$ cat config.mk
export PLATFORM = ihp-sg13g2
export DESIGN_NAME = fetch_unit
export DESIGN_NICKNAME = d
export VERILOG_FILES = /design/src/rtl/fetch_unit.sv
export SDC_FILE = /design/constraint.sdc
export NUM_CORES = 1
export LEC_CHECK = 0
export BUFFER_PORTS_ARGS = -buffer_cell sg13g2_buf_2
export CAP_MARGIN = 15
export CELL_PAD_IN_SITES_DETAIL_PLACEMENT = 0
export CELL_PAD_IN_SITES_GLOBAL_PLACEMENT = 1
export CORE_MARGIN = 17
export CORE_UTILIZATION = 48
export CTS_CLUSTER_DIAMETER = 60
export DETAILED_ROUTE_END_ITERATION = 8
export GPL_TIMING_DRIVEN = 0
export PLACE_DENSITY = 0.86
export SYNTH_ARGS = -nofsm -noshare
export SYNTH_HDL_FRONTEND = slang
export SYNTH_SLANG_ARGS = --single-unit
$ cat constraint.sdc
create_clock -name Clk -period 3.85 [get_ports Clk]
set_clock_uncertainty 0.2 [all_clocks]
set_input_delay 0.385 -clock Clk [delete_from_list [all_inputs] [get_ports Clk]]
set_output_delay 0.385 -clock Clk [all_outputs]
set_load 0.01 [all_outputs]
$ cat src/rtl/fetch_unit.sv
// Program-counter / fetch stage: LOAD/RUN/HALT sequencing with a writable branch-target LUT.
// Define FETCH_PERF_CNT_EN to build the saturating cycle and taken-branch counters.
module fetch_unit #(
    parameter int PC_W   = 10,
    parameter int LUT_AW = 2
) (
    input  logic              Clk,
    input  logic              Reset_n,
    input  logic              Start,
    input  logic              ConditionalJump,
    input  logic              BranchAbsOrRel,
    input  logic [1:0]        BranchConditions,
    input  logic [LUT_AW-1:0] PCTarg,
    input  logic              Ack,
    input  logic              FlagEq,
    input  logic              FlagLt,
    input  logic              LutWrEn,
    input  logic [LUT_AW-1:0] LutWrAddr,
    input  logic [PC_W-1:0]   LutWrData,
    output logic [PC_W-1:0]   ProgCtr,
    output logic              Running,
    output logic              Done,
    output logic [15:0]       CycleCount,
    output logic [15:0]       TakenCount
);
    localparam int LUT_D = 2**LUT_AW;
    localparam logic [PC_W-1:0] PC_ONE = 1;

    typedef enum logic [1:0] {S_LOAD, S_RUN, S_HALT} state_t;

    state_t          r_state;
    logic [PC_W-1:0] r_pc;
    logic            r_running;
    logic            r_done;
    logic [PC_W-1:0] r_lut [LUT_D];

    logic            w_cond_ok;
    logic            w_taken;
    logic [PC_W-1:0] w_lut_val;
    logic [PC_W-1:0] w_target;

    always_comb begin
        w_cond_ok = 1'b0;
        case (BranchConditions)
            2'b00:   w_cond_ok = 1'b1;
            2'b01:   w_cond_ok = FlagEq;
            2'b10:   w_cond_ok = FlagLt;
            default: w_cond_ok = !FlagEq;
        endcase
    end

    // Relative targets use the LUT entry as a two's-complement offset; modulo wrap is free.
    assign w_lut_val = r_lut[PCTarg];
    assign w_target  = BranchAbsOrRel ? (r_pc + w_lut_val) : w_lut_val;
    assign w_taken   = (r_state == S_RUN) && !Start && !Ack && ConditionalJump && w_cond_ok;

    always_ff @(posedge Clk or negedge Reset_n) begin
        if (!Reset_n) begin
            for (int i = 0; i < LUT_D; i++) r_lut[i] <= '0;
        end else if (LutWrEn) begin
            r_lut[LutWrAddr] <= LutWrData;
        end
    end

    always_ff @(posedge Clk or negedge Reset_n) begin
        if (!Reset_n) begin
            r_state   <= S_LOAD;
            r_pc      <= '0;
            r_running <= 1'b0;
            r_done    <= 1'b0;
        end else begin
            case (r_state)
                S_LOAD: begin
                    r_pc <= '0;
                    if (!Start) begin
                        r_state   <= S_RUN;
                        r_running <= 1'b1;
                    end
                end
                S_RUN: begin
                    if (Start) begin
                        r_state   <= S_LOAD;
                        r_pc      <= '0;
                        r_running <= 1'b0;
                    end else if (Ack) begin
                        r_state   <= S_HALT;
                        r_running <= 1'b0;
                        r_done    <= 1'b1;
                    end else if (w_taken) begin
                        r_pc <= w_target;
                    end else begin
                        r_pc <= r_pc + PC_ONE;
                    end
                end
                S_HALT: begin
                    if (Start) begin
                        r_state <= S_LOAD;
                        r_pc    <= '0;
                        r_done  <= 1'b0;
                    end
                end
                default: begin
                    r_state   <= S_LOAD;
                    r_pc      <= '0;
                    r_running <= 1'b0;
                    r_done    <= 1'b0;
                end
            endcase
        end
    end

    assign ProgCtr = r_pc;
    assign Running = r_running;
    assign Done    = r_done;

`ifdef FETCH_PERF_CNT_EN
    logic [15:0] r_cycle_cnt;
    logic [15:0] r_taken_cnt;
    logic        w_run_start;

    assign w_run_start = (r_state == S_LOAD) && !Start;

    // Counters restart with each program launch and freeze outside RUN.
    always_ff @(posedge Clk or negedge Reset_n) begin
        if (!Reset_n) begin
            r_cycle_cnt <= '0;
            r_taken_cnt <= '0;
        end else if (w_run_start) begin
            r_cycle_cnt <= '0;
            r_taken_cnt <= '0;
        end else if (r_state == S_RUN) begin
            if (r_cycle_cnt != 16'hFFFF) r_cycle_cnt <= r_cycle_cnt + 16'd1;
            if (w_taken && (r_taken_cnt != 16'hFFFF)) r_taken_cnt <= r_taken_cnt + 16'd1;
        end
    end

    assign CycleCount = r_cycle_cnt;
    assign TakenCount = r_taken_cnt;
`else
    assign CycleCount = '0;
    assign TakenCount = '0;
`endif

endmodule

==> results.cfg, run 1 <==
[cts]
cts_max_level = 3
tritoncts = done
cts-resized-gates = 0
clockBufferDepth = 2
clock-sinks = 54
cts-root-buf = buf_4
cts_hold_buffers = 0
cts_buffers = 9
clk_pin_slew_worst_paths_ps = 60
insertion_delay_ps = 230
cts_setup_buffers = 0

[die]
core_um2 = 11600
dieWidth_um = 145
fp.dieH_um = 145
rows = 28
nWellTaps = 0
die_area_um2 = 20900
ios = 69
start_util = 0.504

[power_and_ir_drop]
power.share.combinational = 0.166
netSwitchingPower_mw = 0.258
p_leak_nw = 343
swShare = 0.196
clock_power_share = 0.156
power_mw = 1.32
ir_drop_uv = 1790
pwr_density_cell_nw_per_um2 = 197
intPower_mw = 1.06
seq_power_share = 0.678

[global_routing]
grt_pass1_wl_um = 17200
grt_max_degree = 9
antenna_found_initial = 0
grt-ovfl-total = 0
grtUsageTotal = 0.0722
grt_pass1_vias = 2542

[finish]
area_growth_syn_to_layout_pct = 14.1
layout-drive-gt1-share = 0.121
fin_area_um2 = 6690
finalNetCount = 454
diodes = 0
fillCellCount = 626

[detailed_routing]
routedWlPerCell_um = 24.9
first_pass_iters = 4
drt-initial-drc-count = 107
vias = 2507
route.detailed.drc = 0
detail-route-antenna-nets = 0
vias_per_cell = 5.84
routed_wl_um = 10700

[timing]
rsz0062_at_grt = no
hold_violations = 0
setup_viol = 0
period_needed_ps = 2650
layout_setup_ws_ps = 1200
tightestPinTransition_ps = 451
slew_headroom = 0.820
hold_ws_ps = 110
fanout_violations = 0
slew_violations = 0
timing.final.crit_share = 0.687
fmax_ghz = 0.378
tns_ps = 0

[synthesis]
synth_ff_type = dfrbpq_1
synth_seq_cells = 54
synth_top_area_share = 0.451
syn-cell-area_um2 = 5860
synth_most_common_cell = dfrbpq_1
synth_cell_types = 32
yosys.area.top_type = dfrbpq_1
netlist_instances = 332
yosys-top-cells-area = dfrbpq_1 (45%), mux2_1 (13%), mux4_1 (6.5%), buf_1 (5.1%), o21ai_1 (4.2%)
avgSynthCellArea_um2 = 17.7
seq_area_frac_synth = 0.451
ys_warn_count = 1
netlist_top_cells_count = dfrbpq_1 (54), mux2_1 (42), buf_1 (41)

[job]
maxCapViolations = 0

[critical_path]
cp-startpoint = PCTarg[0]
r2r-start = r_lut[10]
r2r_cells = 9
cp.arrival_ps = 2550
path_cells = buf_16 > buf_1 > mux4_1 > a21oi_1 > a221oi_1 > a221oi_1 > a21o_2 > mux2_1 > a221oi_1 > a21oi_1 > o21ai_1
start_kind = input port
cp_slowest_cell = a221oi_1
required_ps = 3760
cpMostUsedCell = a221oi_1
path_max_fanout = 8
crit_path_max_incr_delay_ps = 420
endpoint_kind = flop
critPathKind = in -> reg

[placed_design]
portBuffers = 34
dp_hpwl_um = 8600
gp_congestion = 0.502
dp_slack_ps = 957
placed_area_um2 = 6550

[worst_hold_path]
hp-class = reg -> reg
min-delay-start = Running
min_delay_path_depth = 2

[run_status]
status = completed
## flip-flops by register name, summed over array words and instances, names as in the netlist
register  cells
Done          1
ProgCtr      10
Running       1
r_lut        40
r_state       2
## cell families (layout without fill, tap and decap cells)
| logic type | Yosys count | count (layout) | share of synthesized area |
|---|---|---|---|
| simple gates | 93 | 93 | 0.136 |
| buf+inv | 59 | 125 | 0.0780 |
| compound gates | 58 | 58 | 0.101 |
| flops | 54 | 54 | 0.451 |
| mux | 53 | 53 | 0.198 |
| xor+xnor | 14 | 14 | 0.0347 |
| other cells | 1 | 32 | 0.00124 |
## through the flow
| stage | instances | utilization |
|---|---|---|
| floorplan | 363 | - |
| global placement | 397 | 0.550 |
| detailed placement | 418 | 0.563 |
| CTS | 429 | 0.575 |
| global route | 429 | 0.575 |
| finish | 429 | 0.575 |
## per-layer routing
metal   GRT usage  wire length, um
Metal5          0                0
Metal2      0.186             5760
Metal4          0              242
Metal3      0.112             4660
## path summary, 6_finish.rpt
path,endpoint,slack [ps]
worst max-delay path,ProgCtr[5],1200
worst min-delay path,Running,110
worst max register to register,ProgCtr[5],1640
worst min register to register,Running,110
max in group asynchronous,ProgCtr[2],2760
min in group asynchronous,r_lut[39],300
## critical path, delay by kind of cell
family,cells,cell delay (ps)
compound gates,7,1250
buf+inv,2,380
mux,2,540
## layout by cell type (no fill, tap or decap), types with 9 or more instances in the layout
master	synthesis	final
mux2_1	42	42
dfrbpq_1	54	54
mux4_1	10	10
inv_1	14	16
a21oi_1	15	15
xnor2_1	10	10
buf_1	41	62
tielo	1	32
nand2_1	22	22
buf_2	1	35
nand3_1	16	16
buf_4	2	11
o21ai_1	27	27
nor3_1	9	9
nor2_1	24	24
## layout make-up
class                   count  area [um^2]  share of cell area
plain buffers              45          381              0.0570
clock buffers               9          131              0.0195
clock inverters             2         10.9             0.00163
inverters                  14         76.2              0.0114
multi-input cells         218         2750               0.411
flip-flops and latches     54         2650               0.395
tie cells                  32          232              0.0347
repair buffers             55          461              0.0689
## power groups by stage
stage | sequential (mW) | clock, mW | combinational (mW)
CTS | 0.895 | 0.212 | 0.218
detailed placement | 0.906 | 0 | 0.216
finish | 0.894 | 0.206 | 0.219
floorplan | 0.896 | 0 | 0.156
global route | 0.902 | 0.229 | 0.245
global placement | 0.904 | 0 | 0.205
(Power assumes the default switching activity.)
==> run 2: changes to the inputs <==
--- a/config.mk
+++ b/config.mk
@@ -10,11 +10,11 @@
 export CELL_PAD_IN_SITES_DETAIL_PLACEMENT = 0
 export CELL_PAD_IN_SITES_GLOBAL_PLACEMENT = 1
 export CORE_MARGIN = 17
-export CORE_UTILIZATION = 48
+export CORE_UTILIZATION = 41
 export CTS_CLUSTER_DIAMETER = 60
 export DETAILED_ROUTE_END_ITERATION = 8
 export GPL_TIMING_DRIVEN = 0
-export PLACE_DENSITY = 0.86
+export PLACE_DENSITY = 0.77
 export SYNTH_ARGS = -nofsm -noshare
 export SYNTH_HDL_FRONTEND = slang
 export SYNTH_SLANG_ARGS = --single-unit
==> constraint.sdc (replaced) <==
create_clock -name Clk -period 2.3 [get_ports Clk]
set_clock_uncertainty 0.2 [all_clocks]
set_input_delay 0.23 -clock Clk [delete_from_list [all_inputs] [get_ports Clk]]
set_output_delay 0.23 -clock Clk [all_outputs]
set_load 0.01 [all_outputs]
==> results.cfg, run 2 (synthesis results as in run 1) <==
[finish]
area_growth_syn_to_layout_pct = 16.5
diodes = 0
final_util = 0.490
layout-drive-gt1-share = 0.123
final_common_cell = buf_1
largest_reg_flops = 40
finalNetCount = 464
regMostFlops = r_lut
fin_cells = 439
layout_common_cells = buf_1 (63), dfrbpq_1 (54), mux2_1 (42)
fillCellCount = 804

[critical_path]
cp.arrival_ps = 2040
cp_slowest_cell = mux4_1
endpoint_kind = flop
start_kind = input port
crit_path_max_incr_delay_ps = 330
path_cells = buf_16 > buf_2 > mux4_1 > a21oi_1 > a221oi_1 > a221oi_1 > buf_2 > buf_1 > o21ai_1 > or2_1 > o21ai_1 > a21o_1 > nand3_1
path_max_fanout = 8
critPathKind = in -> reg
required_ps = 2220

[timing]
hold_violations = 0
timing.final.crit_share = 0.918
tns_ps = 0
fmax_ghz = 0.474
slew_violations = 0
period_needed_ps = 2110
hold_ws_ps = 10.3
rsz0062_at_grt = no
tightestPinTransition_ps = 473
setup_viol = 0
slew_headroom = 0.811
fanout_violations = 0

[die]
dieWidth_um = 154
die_area_um2 = 23600
start_util = 0.420
nWellTaps = 0
rows = 31
ios = 69
core_um2 = 13900
fp.dieH_um = 154

[detailed_routing]
routedWlPerCell_um = 25.3
detail-route-antenna-nets = 0
route.detailed.drc = 0
vias = 2556
first_pass_iters = 4
vias_per_cell = 5.82
routed_wl_um = 11100
drt-initial-drc-count = 163

[cts]
cts-root-buf = buf_4
insertion_delay_ps = 240
cts_max_level = 3
clk_pin_slew_worst_paths_ps = 50
cts_buffers = 9
clock-sinks = 54
clockBufferDepth = 2
tritoncts = done

[global_routing]
use_metal3 = 0.104
grt_busiest_layer = Metal2
grt-ovfl-total = 0
use_metal4 = 0
grt_pass1_wl_um = 17800
use_metal2 = 0.168
grt_pass1_vias = 2643
antenna_found_initial = 0
grt_max_degree = 9
grtUsageTotal = 0.0659

[worst_hold_path]
hp-class = in -> reg

[power_and_ir_drop]
p_leak_nw = 482
pwr_density_cell_nw_per_um2 = 325
ir_drop_uv = 2640

[placed_design]
dp_hpwl_um = 8790
portBuffers = 34
placed_cells = 419
gp_congestion = 0.493

[job]
maxCapViolations = 0

[run_status]
status = completed
==> run 2: changes by cell type in the layout (fill, tap and decap cells not counted) <==
cell / before / now
buf_1: 62 / 63
dlygate4sd3_1: 0 / 7
buf_2: 35 / 37
==> run 2: critical path, delay by kind of cell <==
family	cells	cell delay, ps
buffers and inverters	4	510
AO/OA/AOI/OAI	6	760
multiplexers	1	330
AND/OR/NAND/NOR	2	200
==> run 2: cell type report <==
class                      instances  area, um^2  area share
clock inverter                     2        10.9     0.00159
inverter                          14        76.2      0.0112
buffer                            45         381      0.0558
clock buffer                       9         131      0.0191
multi-input combinational        218        2750       0.403
sequential                        54        2650       0.387
tie                               32         232      0.0340
timing repair buffer              65         601      0.0879
==> run 2: final timing paths <==
kind | start | end | slack [ps] | cells after the start
setup / recovery | PCTarg[0] | ProgCtr[8] | 190 | 13
hold / removal | LutWrData[9] | r_lut[29] | 10 | 2
setup reg to reg | r_lut[11] | ProgCtr[5] | 240 | 10
hold reg to reg | Running | Running | 120 | 2
max in group asynchronous | Reset_n | Running | 1200 | 4
min in group asynchronous | Reset_n | r_lut[3] | 100 | 2
==> run 2: power breakdown <==
part / switching [mW] / total (mW) / internal [mW]
Combinational: 0.182 / 0.375 / 0.193
Clock: 0.200 / 0.347 / 0.147
Sequential: 0.0536 / 1.50 / 1.44
Total: 0.435 / 2.22 / 1.78
==> run 2: metal layers <==
| metal | vias up | wire length, um |
|---|---|---|
| Metal1 | 1374 | - |
| Metal2 | 1145 | 5990 |
| Metal3 | 37 | 4880 |
| Metal4 | 0 | 211 |
| Metal5 | - | 0 |
==> run 2: metrics by stage <==
step / setup slack, ps / total power [mW] / cell area, um^2
after detailed placement: -478 / 1.88 / 6560
final: 188 / 2.22 / 6830
after global placement: -62.3 / 1.86 / 6400
after global routing: 13.5 / 2.32 / 6830
after CTS: 33.2 / 2.22 / 6730
after floorplan: 225 / 1.76 / 6090
==> run 2: timing repair <==
action	4_1_cts	5_1_grt
setup buffers	2	0
pin swaps	1	0
hold buffers	1	6
gates resized for setup	0	1
gates cloned	0	0
hold endpoints to repair	2	13
setup endpoints to repair	5	5
==> run 3: changes to the inputs <==
--- a/config.mk
+++ b/config.mk
@@ -14,7 +14,7 @@
 export CTS_CLUSTER_DIAMETER = 60
 export DETAILED_ROUTE_END_ITERATION = 8
 export GPL_TIMING_DRIVEN = 0
-export PLACE_DENSITY = 0.77
+export PLACE_DENSITY_LB_ADDON = 0.1
 export SYNTH_ARGS = -nofsm -noshare
 export SYNTH_HDL_FRONTEND = slang
 export SYNTH_SLANG_ARGS = --single-unit
==> results.cfg, run 3 (synthesis results as in run 1) <==
[cts]
clk_pin_slew_worst_paths_ps = 60
insertion_delay_ps = 230
cts_max_level = 3
clock-sinks = 54
tritoncts = done
clockBufferDepth = 2
cts_buffers = 9
cts-root-buf = buf_4

[finish]
diodes = 0
finalNetCount = 466
regMostFlops = r_lut
final-seq-area_um2 = 2650
layout-drive-gt1-share = 0.125
area_growth_syn_to_layout_pct = 17.1
final_common_cell = buf_1
multiInputGateArea_um2 = 2750
fillCellCount = 820
layout_common_cells = buf_1 (62), dfrbpq_1 (54), mux2_1 (42)
largest_reg_flops = 40

[die]
ios = 69
start_util = 0.420
nWellTaps = 0
dieWidth_um = 154
die_area_um2 = 23600
rows = 31
fp.dieH_um = 154
core_um2 = 13900

[timing]
timing.final.crit_share = 0.919
slew_headroom = 0.793
hold_violations = 0
slew_violations = 0
fmax_ghz = 0.473
rsz0062_at_grt = no
fanout_violations = 0
period_needed_ps = 2110
hold_ws_ps = 15.0
setup_viol = 0
tightestPinTransition_ps = 519

[power_and_ir_drop]
ir_drop_uv = 3230
pwr_density_cell_nw_per_um2 = 323
swShare = 0.196
seq_power_share = 0.674
intPower_mw = 1.78
power_mw = 2.22
p_leak_nw = 477
netSwitchingPower_mw = 0.436
power.share.combinational = 0.169
clock_power_share = 0.157

[global_routing]
grt_pass1_wl_um = 17400
grt-ovfl-total = 0
grtUsageTotal = 0.0647
grt_max_degree = 9
grt_pass1_vias = 2586
antenna_found_initial = 0

[placed_design]
gp_congestion = 0.484
portBuffers = 34
dp_hpwl_um = 8630

[detailed_routing]
drt-initial-drc-count = 170
route.detailed.drc = 0
vias_per_cell = 5.63
detail-route-antenna-nets = 0
vias = 2481
routedWlPerCell_um = 25.1
routed_wl_um = 11100
first_pass_iters = 4

[critical_path]
path_max_fanout = 8
critPathKind = in -> reg
start_kind = input port
required_ps = 2220
endpoint_kind = flop
cp.arrival_ps = 2030

[job]
maxCapViolations = 0

[run_status]
status = completed

[worst_hold_path]
hp-class = in -> reg
[run 3: cell types whose count changed in the layout (fill, tap and decap cells not counted)]
cell / previous run / this run
dlygate4sd3_1: 7 / 9
buf_1: 63 / 62
buf_2: 37 / 38
[run 3: area by class of cell]
type                       count  share of cell area
tie                           32              0.0338
multi-input combinational    218               0.401
inverter                      14              0.0111
clock inverter                 2             0.00159
buffer                        45              0.0555
clock buffer                   9              0.0190
sequential                    54               0.385
timing repair buffer          67              0.0925
[run 3: what timing repair did]
| item | 4_1_cts | 5_1_grt |
|---|---|---|
| setup buffers | 3 | 0 |
| hold endpoints to repair | 5 | 12 |
| pin swaps | 1 | 0 |
| hold buffers | 4 | 5 |
| resized for setup | 0 | 1 |
| setup endpoints to repair | 5 | 5 |
[run 3: worst paths after layout]
| kind | end | start | cells after the start | slack (ps) |
|---|---|---|---|---|
| min in group asynchronous | r_lut[39] | Reset_n | 2 | 110 |
| max | ProgCtr[5] | PCTarg[0] | 12 | 190 |
| max reg2reg | ProgCtr[9] | r_lut[1] | 10 | 230 |
| min | r_lut[39] | LutWrData[9] | 2 | 10 |
| max in group asynchronous | ProgCtr[1] | Reset_n | 3 | 1290 |
| min reg2reg | Done | Done | 2 | 110 |
[run 3: through the flow]
| stage | setup TNS, ps | cells | instance area (um^2) | utilization | setup WS, ps |
|---|---|---|---|---|---|
| detailed placement | -2150 | 418 | 6550 | 0.469 | -518 |
| floorplan | 0 | 363 | 6090 | - | 225 |
| global placement | -146 | 397 | 6400 | 0.459 | -145 |
| finish | 0 | 441 | 6860 | 0.492 | 186 |
| global route | 0 | 441 | 6860 | 0.492 | 6.18 |
| CTS | 0 | 436 | 6780 | 0.486 | 19.9 |
[run 3: metal layers]
| metal | track usage | up-vias | part of all wire | routed length, um |
|---|---|---|---|---|
| Metal5 | 0 | - | 0 | 0 |
| Metal4 | 0 | 0 | 0.018 | 196 |
| Metal3 | 0.102 | 27 | 0.45 | 4950 |
| Metal2 | 0.164 | 1077 | 0.54 | 5930 |
| Metal1 | - | 1377 | - | - |
[run 3: worst max-delay path, cell delays in order]
cell and delay, ps:
buf_16 50, buf_2 210, mux4_1 340, a21oi_1 100
a221oi_1 110, a221oi_1 170, buf_2 130, a21o_2 140
mux2_1 160, a221oi_1 180, a21oi_1 120, o21ai_1 80
[run 3: power by group through the flow]
stage | Sequential [mW] | Combinational [mW] | Clock [mW]
2_1_floorplan | 1.50 | 0.262 | 0
3_3_place_gp | 1.51 | 0.351 | 0
3_5_place_dp | 1.51 | 0.364 | 0
4_1_cts | 1.50 | 0.371 | 0.361
5_1_grt | 1.51 | 0.419 | 0.394
6_report | 1.50 | 0.376 | 0.348
